===== src/rtl/ddr5_cmd_issuer_if.sv =====
// Request/command bundle between the request queue, the DDR5 command issuer
// and the trace stage. The issuer is the slave side; the queue/observer side
// is the master.
interface ddr5_cmd_issuer_if;
  logic        req_valid;
  logic        req_ready;
  logic [3:0]  req_core;
  logic [1:0]  req_op;
  logic [2:0]  req_bg;
  logic [1:0]  req_ba;
  logic [15:0] req_row;
  logic [9:0]  req_col;

  logic        cmd_valid;
  logic [2:0]  cmd_code;
  logic [3:0]  cmd_core;
  logic [2:0]  cmd_bg;
  logic [1:0]  cmd_ba;
  logic [15:0] cmd_row;
  logic [9:0]  cmd_col;
  logic        busy;
  logic        done;

  modport master (
    output req_valid, req_core, req_op, req_bg, req_ba, req_row, req_col,
    input  req_ready, cmd_valid, cmd_code, cmd_core, cmd_bg, cmd_ba,
           cmd_row, cmd_col, busy, done
  );

  modport slave (
    input  req_valid, req_core, req_op, req_bg, req_ba, req_row, req_col,
    output req_ready, cmd_valid, cmd_code, cmd_core, cmd_bg, cmd_ba,
           cmd_row, cmd_col, busy, done
  );
endinterface


===== src/rtl/ddr5_cmd_issuer.sv =====
// DDR5 closed-page command issuer. Pops one request, emits ACT0/ACT1,
// RD0/RD1 or WR0/WR1, then PRE on DIMM ticks (every other CPU clock), with
// tRCD / tRTP|tWTP / tRP spacing enforced by a single down-counter.
// Optional: define CMD_TRACE_EN to print every issued command with a cycle stamp.
module ddr5_cmd_issuer #(
  parameter int T_RCD = 39,
  parameter int T_RTP = 18,
  parameter int T_WTP = 78,
  parameter int T_RP  = 39,
  parameter int CNT_W = 8
) (
  input  logic              clock,
  input  logic              reset_n,
  ddr5_cmd_issuer_if.slave  bus
);

  typedef enum logic [2:0] {
    IDLE, S_ACT0, S_ACT1, S_WAIT_RCD, S_CAS1, S_WAIT_PRE, S_WAIT_RP, DONE
  } state_t;

  localparam logic [2:0] C_ACT0 = 3'd0, C_ACT1 = 3'd1, C_RD0 = 3'd2, C_RD1 = 3'd3,
                         C_WR0  = 3'd4, C_WR1  = 3'd5, C_PRE = 3'd6, C_NOP = 3'd7;

  // Waits are loaded with T-1 so the gated command lands exactly T ticks later.
  localparam logic [CNT_W-1:0] LD_RCD = CNT_W'(T_RCD - 1);
  localparam logic [CNT_W-1:0] LD_RTP = CNT_W'(T_RTP - 1);
  localparam logic [CNT_W-1:0] LD_WTP = CNT_W'(T_WTP - 1);
  localparam logic [CNT_W-1:0] LD_RP  = CNT_W'(T_RP - 1);

  state_t           state, state_n;
  logic [CNT_W-1:0] cnt, cnt_n;
  logic             phase;
  logic             up;          // first clock out of reset has passed
  logic             wr;          // latched request is a write
  logic             cmd_valid_q, cmd_valid_n;
  logic [2:0]       cmd_code_q, cmd_code_n;
  logic [3:0]       core_q;
  logic [2:0]       bg_q;
  logic [1:0]       ba_q;
  logic [15:0]      row_q;
  logic [9:0]       col_q;

  logic tick, accept, done;

  assign tick   = (phase == 1'b0);
  assign done   = (state == DONE);
  assign accept = bus.req_valid && bus.req_ready;

  assign bus.req_ready = up && (state == IDLE) && !done;
  assign bus.busy      = (state != IDLE) && (state != DONE);
  assign bus.done      = done;
  assign bus.cmd_valid = cmd_valid_q;
  assign bus.cmd_code  = cmd_code_q;
  assign bus.cmd_core  = core_q;
  assign bus.cmd_bg    = bg_q;
  assign bus.cmd_ba    = ba_q;
  assign bus.cmd_row   = row_q;
  assign bus.cmd_col   = col_q;

  // Next-state, counter and command selection; commands only fire on ticks.
  always_comb begin
    state_n     = state;
    cnt_n       = cnt;
    cmd_valid_n = 1'b0;
    cmd_code_n  = C_NOP;
    case (state)
      IDLE: if (accept) state_n = (bus.req_op == 2'd3) ? DONE : S_ACT0;
      S_ACT0: if (tick) begin
        cmd_valid_n = 1'b1;
        cmd_code_n  = C_ACT0;
        state_n     = S_ACT1;
      end
      S_ACT1: if (tick) begin
        cmd_valid_n = 1'b1;
        cmd_code_n  = C_ACT1;
        cnt_n       = LD_RCD;
        state_n     = S_WAIT_RCD;
      end
      S_WAIT_RCD: if (tick) begin
        if (cnt == '0) begin
          cmd_valid_n = 1'b1;
          cmd_code_n  = wr ? C_WR0 : C_RD0;
          state_n     = S_CAS1;
        end else begin
          cnt_n = cnt - 1'b1;
        end
      end
      S_CAS1: if (tick) begin
        cmd_valid_n = 1'b1;
        cmd_code_n  = wr ? C_WR1 : C_RD1;
        cnt_n       = wr ? LD_WTP : LD_RTP;
        state_n     = S_WAIT_PRE;
      end
      S_WAIT_PRE: if (tick) begin
        if (cnt == '0) begin
          cmd_valid_n = 1'b1;
          cmd_code_n  = C_PRE;
          cnt_n       = LD_RP;
          state_n     = S_WAIT_RP;
        end else begin
          cnt_n = cnt - 1'b1;
        end
      end
      S_WAIT_RP: if (tick) begin
        if (cnt == '0) state_n = DONE;
        else           cnt_n   = cnt - 1'b1;
      end
      DONE:    state_n = IDLE;
      default: state_n = IDLE;
    endcase
  end

  // FSM state, tick phase, timing counter and registered command outputs.
  always_ff @(posedge clock) begin
    if (!reset_n) begin
      state       <= IDLE;
      cnt         <= '0;
      phase       <= 1'b0;
      up          <= 1'b0;
      cmd_valid_q <= 1'b0;
      cmd_code_q  <= C_NOP;
    end else begin
      state       <= state_n;
      cnt         <= cnt_n;
      phase       <= ~phase;
      up          <= 1'b1;
      cmd_valid_q <= cmd_valid_n;
      cmd_code_q  <= cmd_code_n;
    end
  end

  // Request fields: latched at accept, held for the request, zero in IDLE.
  always_ff @(posedge clock) begin
    if (!reset_n) begin
      wr     <= 1'b0;
      core_q <= '0;
      bg_q   <= '0;
      ba_q   <= '0;
      row_q  <= '0;
      col_q  <= '0;
    end else if (accept) begin
      wr     <= (bus.req_op == 2'd1);
      core_q <= bus.req_core;
      bg_q   <= bus.req_bg;
      ba_q   <= bus.req_ba;
      row_q  <= bus.req_row;
      col_q  <= bus.req_col;
    end else if (state_n == IDLE) begin
      wr     <= 1'b0;
      core_q <= '0;
      bg_q   <= '0;
      ba_q   <= '0;
      row_q  <= '0;
      col_q  <= '0;
    end
  end

`ifdef CMD_TRACE_EN
  logic [31:0] cycle;

  // Free-running clock stamp for the trace.
  always_ff @(posedge clock) begin
    if (!reset_n) cycle <= '0;
    else          cycle <= cycle + 32'd1;
  end

  // Print each issued command at the end of the clock it was valid in.
  always_ff @(posedge clock) begin
    if (cmd_valid_q) begin
      case (cmd_code_q)
        C_ACT0:  $display("%0d %0d ACT0 %0h %0h %0h", cycle, core_q, bg_q, ba_q, row_q);
        C_ACT1:  $display("%0d %0d ACT1 %0h %0h %0h", cycle, core_q, bg_q, ba_q, row_q);
        C_RD0:   $display("%0d %0d RD0 %0h %0h %0h", cycle, core_q, bg_q, ba_q, col_q);
        C_RD1:   $display("%0d %0d RD1 %0h %0h %0h", cycle, core_q, bg_q, ba_q, col_q);
        C_WR0:   $display("%0d %0d WR0 %0h %0h %0h", cycle, core_q, bg_q, ba_q, col_q);
        C_WR1:   $display("%0d %0d WR1 %0h %0h %0h", cycle, core_q, bg_q, ba_q, col_q);
        C_PRE:   $display("%0d %0d PRE %0h %0h", cycle, core_q, bg_q, ba_q);
        default: ;
      endcase
    end
  end
`endif

endmodule


===== src/flat_wrapper.sv =====
// flat-port wrapper written by rule: the top's interface ports become plain ports
module ddr5_cmd_issuer_flat 
#(
  parameter int T_RCD = 39,
  parameter int T_RTP = 18,
  parameter int T_WTP = 78,
  parameter int T_RP  = 39,
  parameter int CNT_W = 8
)
  (clock, reset_n, bus_req_valid, bus_req_core, bus_req_op, bus_req_bg, bus_req_ba, bus_req_row, bus_req_col, bus_req_ready, bus_cmd_valid, bus_cmd_code, bus_cmd_core, bus_cmd_bg, bus_cmd_ba, bus_cmd_row, bus_cmd_col, bus_busy, bus_done);
  ddr5_cmd_issuer_if bus_i ();
  input  logic clock;
  input  logic reset_n;
  input wire logic [$bits(bus_i.req_valid)-1:0] bus_req_valid;
  input wire logic [$bits(bus_i.req_core)-1:0] bus_req_core;
  input wire logic [$bits(bus_i.req_op)-1:0] bus_req_op;
  input wire logic [$bits(bus_i.req_bg)-1:0] bus_req_bg;
  input wire logic [$bits(bus_i.req_ba)-1:0] bus_req_ba;
  input wire logic [$bits(bus_i.req_row)-1:0] bus_req_row;
  input wire logic [$bits(bus_i.req_col)-1:0] bus_req_col;
  output wire logic [$bits(bus_i.req_ready)-1:0] bus_req_ready;
  output wire logic [$bits(bus_i.cmd_valid)-1:0] bus_cmd_valid;
  output wire logic [$bits(bus_i.cmd_code)-1:0] bus_cmd_code;
  output wire logic [$bits(bus_i.cmd_core)-1:0] bus_cmd_core;
  output wire logic [$bits(bus_i.cmd_bg)-1:0] bus_cmd_bg;
  output wire logic [$bits(bus_i.cmd_ba)-1:0] bus_cmd_ba;
  output wire logic [$bits(bus_i.cmd_row)-1:0] bus_cmd_row;
  output wire logic [$bits(bus_i.cmd_col)-1:0] bus_cmd_col;
  output wire logic [$bits(bus_i.busy)-1:0] bus_busy;
  output wire logic [$bits(bus_i.done)-1:0] bus_done;
  assign bus_i.req_valid = bus_req_valid;
  assign bus_i.req_core = bus_req_core;
  assign bus_i.req_op = bus_req_op;
  assign bus_i.req_bg = bus_req_bg;
  assign bus_i.req_ba = bus_req_ba;
  assign bus_i.req_row = bus_req_row;
  assign bus_i.req_col = bus_req_col;
  assign bus_req_ready = bus_i.req_ready;
  assign bus_cmd_valid = bus_i.cmd_valid;
  assign bus_cmd_code = bus_i.cmd_code;
  assign bus_cmd_core = bus_i.cmd_core;
  assign bus_cmd_bg = bus_i.cmd_bg;
  assign bus_cmd_ba = bus_i.cmd_ba;
  assign bus_cmd_row = bus_i.cmd_row;
  assign bus_cmd_col = bus_i.cmd_col;
  assign bus_busy = bus_i.busy;
  assign bus_done = bus_i.done;
  ddr5_cmd_issuer #(.T_RCD(T_RCD), .T_RTP(T_RTP), .T_WTP(T_WTP), .T_RP(T_RP), .CNT_W(CNT_W)) u_core (.clock(clock), .reset_n(reset_n), .bus(bus_i));
endmodule

===== config.mk =====
export PLATFORM = ihp-sg13g2
export DESIGN_NAME = ddr5_cmd_issuer_flat
export DESIGN_NICKNAME = d
export VERILOG_FILES = /design/src/rtl/ddr5_cmd_issuer_if.sv /design/src/rtl/ddr5_cmd_issuer.sv /design/src/flat_wrapper.sv
export SDC_FILE = /design/constraint.sdc
export NUM_CORES = 1
export LEC_CHECK = 0
export ABC_CLOCK_PERIOD_IN_PS = 2300
export BUFFER_PORTS_ARGS = -buffer_cell sg13g2_buf_2
export CELL_PAD_IN_SITES_DETAIL_PLACEMENT = 0
export CELL_PAD_IN_SITES_GLOBAL_PLACEMENT = 1
export CORE_ASPECT_RATIO = 0.5
export CORE_MARGIN = 20
export CORE_UTILIZATION = 40
export DETAILED_ROUTE_END_ITERATION = 6
export PLACE_DENSITY_LB_ADDON = 0.1
export SLEW_MARGIN = 25
export SYNTH_ARGS = -nofsm -noshare
export SYNTH_HDL_FRONTEND = slang
export SYNTH_SLANG_ARGS = --single-unit
export TNS_END_PERCENT = 30

===== constraint.sdc =====
create_clock -name clock -period 2.3 [get_ports clock]
set_clock_uncertainty 0.2 [all_clocks]
set_input_delay 0.345 -clock clock [delete_from_list [all_inputs] [get_ports clock]]
set_output_delay 0.345 -clock clock [all_outputs]
set_load 0.02 [all_outputs]

# Word level (Yosys, flattened, before mapping)
# Cells that the tools add are included.
# word_totals
regBits	53
out_inout_bits	42
# op_classes
mux	47
n_eq_ne	15
n_bitwise	1
reduce_logical	15
addsub	1
# op_table
op	n
$mux 3	21
$mux 8	6
$mux 16	2
$pmux 8 s4	1
$pmux 3 s8	1
$mux 10	2
$pmux 3 s5	1
$eq 3x3->1 const B	4
$ne 2x2->1 const B	5
$logic_not 8->1	1
$mux 4	2
$sub 8x1->8 const B	1
$mux 1	7
$mux 7	1
$eq 3x2->1 const B	2
$logic_not 3->1	2
$reduce_and 6->1	1
$logic_and 1x1->1	4
$mux 2	2
$reduce_bool 4->1	1
$reduce_or 2->1	2
$eq 3x1->1 const B	1
$ne 3x3->1 const B	1
$reduce_bool 3->1	1
7 further kinds	7

# Depth between registers and ports, before layout
# Gate-level depths: netlist of run 1.
# depth
depth_word	9
mapped_depth	7
ltp_nobuf	5

# Worst setup path before layout of run 1
# Ideal clock, no wire load.
# synth_timing
path_type	register to output
startpoint	reg u_core.state[2]
endpoint	out bus_busy
required_ns	1.755
stages_incl_launch_ff	6
path_buffers	3
path_slack_ns	0.874
arrival_time_ns	0.881
cell_sequence	dfrbpq_1 > buf_2 > nor2_1 > a21oi_1 > buf_2 > buf_1
# synth_between
elab_chain_len	2
word_cells_on_any_way	3
cone_classes	eq/ne: 1; reduce/logical: 2
# synth_rtl
element	line	rtl
from (decl)	ddr5_cmd_issuer.sv:30	state_t state, state_n;
from (signal assigned)	ddr5_cmd_issuer.sv:123	state <= state_n;
$ne 3x3->1 or $reduce_bool 3->1 (tied branches)	ddr5_cmd_issuer.sv:50	assign bus.busy = (state != IDLE) && (state != DONE);
$logic_and 1x1->1 (*)	ddr5_cmd_issuer.sv:50	
to (decl)	flat_wrapper.sv:29	output wire logic [$bits(bus_i.busy)-1:0] bus_busy;
# Every way passes the cells marked *; elsewhere a longest branch is shown, timed or not.

# Worst setup path after layout of run 1
# layout_timing
startpoint	reg u_core.cnt[0]
endpoint	reg u_core.cnt[2]
# layout_between
elab_chain_len	4
word_cells_on_any_way	9
cone_classes	add/sub: 1; eq/ne: 1; mux: 5; reduce/logical: 2
# layout_rtl
element	line	rtl
from (decl)	ddr5_cmd_issuer.sv:31	logic [CNT_W-1:0] cnt, cnt_n;
from (signal assigned)	ddr5_cmd_issuer.sv:124	cnt <= cnt_n;
$sub 8x1->8 or $logic_not 8->1 (tied branches)	--	
$mux 8 (on tied branches)	ddr5_cmd_issuer.sv:95, ddr5_cmd_issuer.sv:80, ddr5_cmd_issuer.sv:105	
$mux 8 (on tied branches)	ddr5_cmd_issuer.sv:94, ddr5_cmd_issuer.sv:104	
$pmux 8 s4	ddr5_cmd_issuer.sv:66	case (state)
# Several ways; a longest one is shown, not always the timed one. The select of a mux whose other input is x is not followed.
# A chain may end at the register's enable or synchronous reset.

==> flow_summary.yaml, run 1 <==
status:
  outcome: "finished clean"
cells_and_area:
  area_growth_pct: 30.5
  diodes: 0
  final-seq-area_sq_mm: 0.00260
  nNetsFinal: 462
  drive_gt1_share_pct: 23.6
  multi_input_area_sq_mm: 0.00185
  fillCellCount: 638
  fin_util_pct: 55.4
worst_setup_path:
  path_cells: "nor4_2 > nand4_1 > nand2_2 > mux2_1 > and2_1"
  r2r_setup_slack_ns: 0.58
  startpoint: "u_core.cnt[0]$_SDFFE_PN0P_"
  crit_family: "simple AND/OR/NAND/NOR gates"
  cp.arrival_ns: 1.58
  r2r_cells: 5
  crit_buf_inv: 0
  required_ns: 2.16
  crit_type: "reg2reg"
  cp-start-kind: "register"
  endpoint_kind: "register"
  crit_fanout: 8
  crit_slowest_cell: "nand4_1"
  r2r_start: "u_core.cnt[0]$_SDFFE_PN0P_"
  path_depth: 5
  worstReg2RegEnd: "u_core.cnt[2]$_SDFFE_PN0P_"
  cp_slowest_stage_delay_ns: 0.40
die:
  tap_cells: 0
  die_area_sq_mm: 0.0223
  num_rows: 19
  start_util_pct: 42.5
  core_area_sq_mm: 0.0109
  die_w_microns: 192
  die_h_microns: 116
  io_pins: 82
sta:
  timing.final.crit_share_pct: 74.9
  rsz0062_at_grt: "false"
  finalSetupTns_ns: 0
  drv_fanout: 0
  slew_headroom_pct: 79.0
  fin_ws_ns: 0.577
  finalHoldViolCount: 0
  fmax_ghz: 0.580
  period_needed_ns: 1.72
  setup_viol: 0
  worst_pin_slew_ns: 0.527
  drv_slew: 0
cts:
  htreeDepth: 3
  clk_latency_ns: 0.17
  cts_root_buf: "buf_8"
  cts_buffers: 9
  cts_setup_buffers: 0
  clkTransAtPathRegs_ns: 0.03
  clock-sinks: 53
  clockBufferDepth: 2
  cts_resized: 0
  hold_buffers: 0
  cts_tree: "done"
grt:
  track_usage_pct: 6.13
  grt_overflow: 0
  grt_pass1_wl_microns: 15800
  grt_pass1_vias: 2512
  grt_max_degree: 9
  grt_antenna_before_repair: 0
synthesis:
  synthTopCellsByCount: "53 x dfrbpq_1, 51 x nor2_1, 38 x a22oi_1"
  synth_area_sq_mm: 0.00463
  synth_area_leader_cell: "dfrbpq_1"
  ys_seq_area_share_pct: 56.1
  avgSynthCellArea_sq_um: 17.1
  synth_cells: 270
  yosysTopAreaCellShare_pct: 56.1
  yosys_warnings: 1
  synth.area.top_cells: "dfrbpq_1 56%, a22oi_1 8.9%, nor2_1 8.0%"
  synth_cell_types: 30
  ys_ff_latch: 53
  synth.most_common_cell: "dfrbpq_1"
  yosys_most_used_dff: "dfrbpq_1"
power:
  leakage_nw: 326
  vdd_drop_max_uv: 3830
  power_w: 0.00230
  power.density_mw_per_mm2: 381
drt:
  postRouteAntennaNets: 0
  viasPerCell: 5.52
  post_drt_wl_per_cell_microns: 23.9
  wl_microns: 10100
  drt_iter0_markers: 111
  vias: 2335
  drc: 0
  dr.pass1.iters: 4
flow_run:
  cap_violations: 0
hold_path:
  worst_hold_path.num_cells: 2
  min_from: "u_core.bus.cmd_col[7]$_SDFFE_PN0P_"
  min_to: "u_core.bus.cmd_col[7]$_SDFFE_PN0P_"
  min_path_type: "reg2reg"
place:
  dp_hpwl_microns: 8160
  gp_congestion: 0.566
  pre_cts_ws_ns: 0.528
  place.port_buffers: 81
stage by stage:
stage	std cells	hold WS (ns)	cell area, sq um
floorplan	322	0.0951	5000
detailed placement	411	0.110	5810
global placement	411	0.106	5810
finish	423	0.120	6040
CTS	423	0.119	6040
global route	423	0.114	6040
area by class of cell:
| cell class | count | area share, % |
|---|---|---|
| clock buffer | 9 | 3.51 |
| clock inverter | 3 | 0.270 |
| inverter | 6 | 0.541 |
| multi-input combinational | 191 | 30.6 |
| sequential | 53 | 43.0 |
| tie | 53 | 6.37 |
| timing repair buffer | 108 | 15.7 |
how the worst max path moves through the flow:
stage,endpoint,slack (ns)
6_report,u_core.cnt[2]$_SDFFE_PN0P_,0.58
2_1_floorplan,bus_busy,0.87
3_5_place_dp,u_core.bus.cmd_col[5]$_SDFFE_PN0P_,0.53
3_3_place_gp,u_core.bus.cmd_col[5]$_SDFFE_PN0P_,0.58
4_1_cts,bus_busy,0.60
5_1_grt,u_core.bus.cmd_col[5]$_SDFFE_PN0P_,0.45
worst reg2reg max path: stages, from the launching register on:
cell,delay [ns]
dfrbpq_1,0.23
nor4_2,0.31
nand4_1,0.40
nand2_2,0.20
mux2_1,0.20
and2_1,0.07
cell usage in the layout (no fill, tap or decap), drive strengths merged, types with 3 or more instances in the layout:
cell type / instances
dfrbpq: 53
and2: 5
nor2: 51
a22oi: 38
mux2: 3
a221oi: 4
nand2b: 7
nand2: 10
inv: 9
nand4: 7
buf: 117
o21ai: 13
tiehi: 53
nand3: 6
nor4: 5
nor2b: 5
nor3: 7
a21oi: 18
where the power goes:
part / internal [W] / total, W / switching [W]
logic: 0.000173 / 0.000429 / 0.000256
clock network: 0.000292 / 0.000510 / 0.000218
registers: 0.00133 / 0.00136 / 0.0000352
registers in the layout (all words and copies together), names as in the netlist:
signal	cells
u_core.bus.cmd_row	16
u_core.bus.cmd_col	10
u_core.cnt	8
u_core.bus.cmd_core	4
u_core.bus.cmd_bg	3
u_core.bus.cmd_code	3
u_core.state	3
u_core.bus.cmd_ba	2
u_core.bus.cmd_valid	1
u_core.phase	1
u_core.up	1
u_core.wr	1
layer usage:
metal	GRT usage (%)	up-vias	routed length, microns
Metal4	0	0	160
Metal3	10.2	34	4340
Metal1	-	1271	-
Metal5	0	-	0
Metal2	14.8	1030	5590
logic make-up after synthesis:
group	after synthesis	share of synthesized area, %
xor gates and xnor gates	3	0.941
and+or+nand+nor	110	21.0
DFF	53	56.1
AOI/OAI and AO/OA	75	16.8
buffers and inverters	25	3.81
other	1	0.157
muxes	3	1.18
(Power assumes the default switching activity.)
==> inputs of run 2 (changes only) <==
- ABC_CLOCK_PERIOD_IN_PS: 2300 -> 1450
- CORE_UTILIZATION: 40 -> 37
- clock period: 2.3 -> 1.45 ns (I/O delays scaled with it)
==> run 2 against run 1 <==
- critical path depth stayed put
- sequential power grew 59%
- maximum frequency increased by 25%
- global-route usage hardly changed
- non-clock buffer count is 26 higher
- critical endpoint is now u_core.bus.cmd_code[1]$_SDFF_PN1_
- design area grew 5.0%
- sequential share of layout area fell by 1.9 points
- die area increased by 5.8%
- cell count up 6.1%
- largest cell class unchanged
==> flow_summary.yaml, run 2 (same netlist as run 1, synthesis figures left out) <==
power:
  power_frac_clock_pct: 21.8
  swShare_pct: 22.5
  p_sw_w: 0.000842
  power.density_mw_per_mm2: 591
  leakage_nw: 379
  p_int_w: 0.00290
  combPwrFrac_pct: 20.6
  vdd_drop_max_uv: 6740
  power.share.sequential_pct: 57.6
sta:
  period_needed_ns: 1.38
  finalHoldViolCount: 0
  fmax_ghz: 0.724
  rsz0062_at_grt: "false"
  finalSetupTns_ns: 0
  drv_fanout: 0
  timing.final.crit_share_pct: 95.3
  drv_slew: 0
  slew_headroom_pct: 89.0
  worst_pin_slew_ns: 0.275
  setup_viol: 0
drt:
  post_drt_wl_per_cell_microns: 23.9
  drt_iter0_markers: 149
  dr_wl_metal4_microns: 278
  wl_microns: 10700
  drc: 0
  dr.pass1.iters: 4
  dr_wl_metal3_microns: 4650
  vias: 2454
  viasPerCell: 5.47
  metal2_length_microns: 5810
  postRouteAntennaNets: 0
cts:
  clock-sinks: 53
  cts_tree: "done"
  cts_root_buf: "buf_8"
  clk_latency_ns: 0.18
  cts_buffers: 9
  htreeDepth: 3
  clkTransAtPathRegs_ns: 0.03
  clockBufferDepth: 2
die:
  die_w_microns: 198
  die_h_microns: 119
  num_rows: 20
  core_area_sq_mm: 0.0119
  io_pins: 82
  start_util_pct: 38.8
  die_area_sq_mm: 0.0236
  tap_cells: 0
grt:
  grt_util_metal2_pct: 15.2
  use_metal4_pct: 0.330
  grt_overflow: 0
  grt_pass1_wl_microns: 16600
  grt.busiest_layer: "Metal2"
  grt_pass1_vias: 2598
  grt_max_degree: 9
  globalRoutemetal3Util_pct: 9.87
  grt_antenna_before_repair: 0
  track_usage_pct: 6.17
cells_and_area:
  stdcell_area_sq_mm: 0.00634
  final_common_cell: "buf_2"
  largest_reg_flops: 16
  fillCellCount: 688
  diodes: 0
  nNetsFinal: 488
  drive_gt1_share_pct: 27.2
  multi_input_area_sq_mm: 0.00186
  final_cell_mix: "92 x buf_2, 53 x tiehi, 50 x dfrbpq_1, 48 x nor2_1, 38 x a22oi_1"
  area_growth_pct: 37.0
  fin_util_pct: 53.1
  final-seq-area_sq_mm: 0.00260
place:
  dp_hpwl_microns: 8650
  place.port_buffers: 81
  postPlaceCellArea_sq_mm: 0.00603
  gp_congestion: 0.578
worst_setup_path:
  cp-start-kind: "register"
  crit_family: "simple AND/OR/NAND/NOR gates"
  crit_buf_inv: 0
  r2r_start: "u_core.cnt[0]$_SDFFE_PN0P_"
  required_ns: 1.31
  endpoint_kind: "register"
  crit_slowest_cell: "dfrbpq_1"
  crit_fanout: 5
  cp.arrival_ns: 1.24
  cp_slowest_stage_delay_ns: 0.21
  crit_type: "reg2reg"
  path_cells: "nor4_2 > nand2_1 > o21ai_1 > nand4_1 > a21o_1"
  startpoint: "u_core.cnt[0]$_SDFFE_PN0P_"
flow_run:
  cap_violations: 0
status:
  outcome: "finished clean"
hold_path:
  min_from: "bus_req_bg[1]"
  min_path_type: "in2reg"
==> run 2: layer usage <==
layer	share of wire, %	up-vias
Metal5	0	-
Metal4	2.6	0
Metal3	43	49
Metal2	54	1083
Metal1	-	1322
==> run 2: layout make-up <==
class,instances,area share (%)
clock buffer,9,3.35
inverter,6,0.572
sequential,53,41.0
tie,53,6.07
multi-input combinational,191,29.3
clock inverter,3,0.258
timing repair buffer,134,19.4
==> run 2: power by group through the flow <==
| stage | Combinational [W] | Clock (W) | Sequential [W] |
|---|---|---|---|
| floorplan | 0.000430 | 0 | 0.00220 |
| global placement | 0.000740 | 0 | 0.00217 |
| detailed placement | 0.000750 | 0 | 0.00217 |
| CTS | 0.000758 | 0.000845 | 0.00215 |
| global route | 0.000841 | 0.000896 | 0.00216 |
| finish | 0.000770 | 0.000818 | 0.00216 |
==> run 2: worst paths after layout <==
check,endpoint,slack [ns],depth (start not counted)
setup / recovery,u_core.bus.cmd_code[1]$_SDFF_PN1_,0.07,5
hold reg to reg,u_core.bus.cmd_col[1]$_SDFFE_PN0P_,0.12,2
hold / removal,u_core.bus.cmd_bg[1]$_SDFFE_PN0P_,0.02,3
setup reg to reg,u_core.bus.cmd_code[1]$_SDFF_PN1_,0.07,5
==> run 2: tightest hold or removal path, cell delays in order <==
cell,delay [ns]
buf_2,0.06
a22oi_1,0.05
nor2_1,0.03
==> run 2: timing repair <==
action	4_1_cts	5_1_grt
setup buffers	0	2
cloned	0	0
gates resized for setup	2	10
hold buffers	1	1
endpoints found under the hold margin	1	1
endpoints found under the setup margin	2	26
==> run 2: metrics by stage <==
stage	worst slack [ns]	cells	total power, W	hold WS, ns
finish	0.0688	449	0.00374	0.0197
global route	0.00354	449	0.00390	0.0000744
detailed placement	0.0884	433	0.00292	0.113
global placement	0.0866	433	0.00291	0.105
CTS	0.00322	446	0.00376	0.00557
floorplan	0.0543	322	0.00263	0.0497
==> inputs of run 3 (changes only) <==
- BUFFER_PORTS_ARGS: -buffer_cell sg13g2_buf_2 -> default
- CAP_MARGIN: default -> 0
- CORE_UTILIZATION: 37 -> 40
- DONT_BUFFER_PORTS: default -> 1
==> run 3 against run 2 <==
- first-iteration DRC count down 36%
- count of clock-buffer cells in the layout unchanged
- global-route usage up 0.34 points
- via count down 5.9%
- cell count down 9.6%
==> flow_summary.yaml, run 3 (same netlist as run 1, synthesis figures left out) <==
drt:
  wl_microns: 10500
  viasPerCell: 5.69
  drc: 0
  drt_iter0_markers: 96
  post_drt_wl_per_cell_microns: 26.0
  postRouteAntennaNets: 0
  dr.pass1.iters: 4
  vias: 2309
die:
  die_area_sq_mm: 0.0223
  die_w_microns: 192
  tap_cells: 0
  num_rows: 19
  start_util_pct: 42.5
  die_h_microns: 116
  core_area_sq_mm: 0.0109
  io_pins: 82
sta:
  worst_pin_slew_ns: 0.256
  period_needed_ns: 1.43
  finalSetupTns_ns: 0
  drv_slew: 0
  rsz0062_at_grt: "true"
  timing.final.crit_share_pct: 98.4
  drv_fanout: 0
  slew_headroom_pct: 89.8
  setup_viol: 0
  finalHoldViolCount: 0
  fmax_ghz: 0.701
cells_and_area:
  fin_util_pct: 56.6
  area_growth_pct: 33.3
  final-seq-area_sq_mm: 0.00260
  drive_gt1_share_pct: 7.88
  nNetsFinal: 445
  largest_reg_flops: 16
  diodes: 0
  final_cell_mix: "53 x dfrbpq_1, 53 x tiehi, 50 x nor2_1, 42 x buf_1, 38 x a22oi_1"
  multi_input_area_sq_mm: 0.00186
  fin_cells: 406
  fillCellCount: 614
place:
  place_inst: 351
  place.port_buffers: 0
  dp_hpwl_microns: 7870
  gp_congestion: 0.568
worst_setup_path:
  r2r_cells: 5
  cp.arrival_ns: 1.28
  crit_type: "reg2reg"
  endpoint_kind: "register"
  crit_fanout: 6
  required_ns: 1.30
  cp-start-kind: "register"
hold_path:
  min_path_type: "in2reg"
  worst_hold_path.num_cells: 2
cts:
  cts_buffers: 9
  cts_tree: "done"
  clockBufferDepth: 2
  clock-sinks: 53
  cts_root_buf: "buf_8"
  htreeDepth: 3
  clkTransAtPathRegs_ns: 0.03
  clk_latency_ns: 0.18
grt:
  grt_pass1_vias: 2405
  grt_overflow: 0
  grt_antenna_before_repair: 0
  track_usage_pct: 6.50
  grt_max_degree: 9
  grt_pass1_wl_microns: 16400
power:
  leakage_nw: 328
  vdd_drop_max_uv: 4680
  power.density_mw_per_mm2: 604
flow_run:
  cap_violations: 0
status:
  outcome: "finished clean"
==> run 3: cell count changes in the layout (fill, tap and decap cells not counted), sizes merged <==
cell and delta:
dlygate4sd3 +35, buf -78
==> run 3: critical path, stage by stage, from the launching register on <==
cell	delay (ns)
dfrbpq_1	0.23
or4_2	0.31
nor3_1	0.21
a21oi_1	0.11
or3_2	0.17
a21oi_1	0.06
==> run 3: area by class of cell <==
| type | count | share of cell area [%] |
|---|---|---|
| tie | 53 | 6.24 |
| clock buffer | 9 | 3.44 |
| clock inverter | 3 | 0.265 |
| sequential | 53 | 42.1 |
| timing repair buffer | 91 | 17.2 |
| inverter | 6 | 0.530 |
| multi-input combinational | 191 | 30.2 |
==> run 3: through the flow <==
step           hold slack (ns)  setup WS, ns  cell area, sq um  power [W]
4_1_cts                0.00182       0.00430              6100    0.00372
3_3_place_gp            0.0549        0.0417              5260    0.00282
5_1_grt                0.00391       -0.0712              6170    0.00389
6_report               0.00854        0.0237              6170    0.00373
2_1_floorplan           0.0497        0.0543              5000    0.00263
3_5_place_dp            0.0552        0.0388              5260    0.00283
==> run 3: final timing paths <==
check,from,end,slack [ns]
max,u_core.cnt[0]$_SDFFE_PN0P_,u_core.cnt[5]$_SDFFE_PN0P_,0.02
min,reset_n,u_core.bus.cmd_code[2]$_SDFF_PN1_,0.009
max reg2reg,u_core.cnt[0]$_SDFFE_PN0P_,u_core.cnt[5]$_SDFFE_PN0P_,0.02
min reg2reg,u_core.cnt[3]$_SDFFE_PN0P_,u_core.cnt[3]$_SDFFE_PN0P_,0.14
==> run 3: power breakdown <==
group          internal [W]  switching [W]
Combinational      0.000327       0.000388
Sequential          0.00211      0.0000949
Clock              0.000463       0.000347
Total               0.00290       0.000830
==> run 3: repair_timing <==
item,in CTS,in global routing
setup endpoints to repair,1,13
hold buffers,37,0
setup buffers,0,6
gates resized for setup,3,5
pin swaps,0,2
hold endpoints to repair,40,0
==> run 3: per-layer routing <==
metal	up-vias	global-route usage, %	part of all wire [%]	wire, microns
Metal2	1012	16.9	56	5870
Metal3	59	9.78	42	4450
Metal5	-	0	0	0
Metal1	1238	-	-	-
Metal4	0	0.159	2.2	229
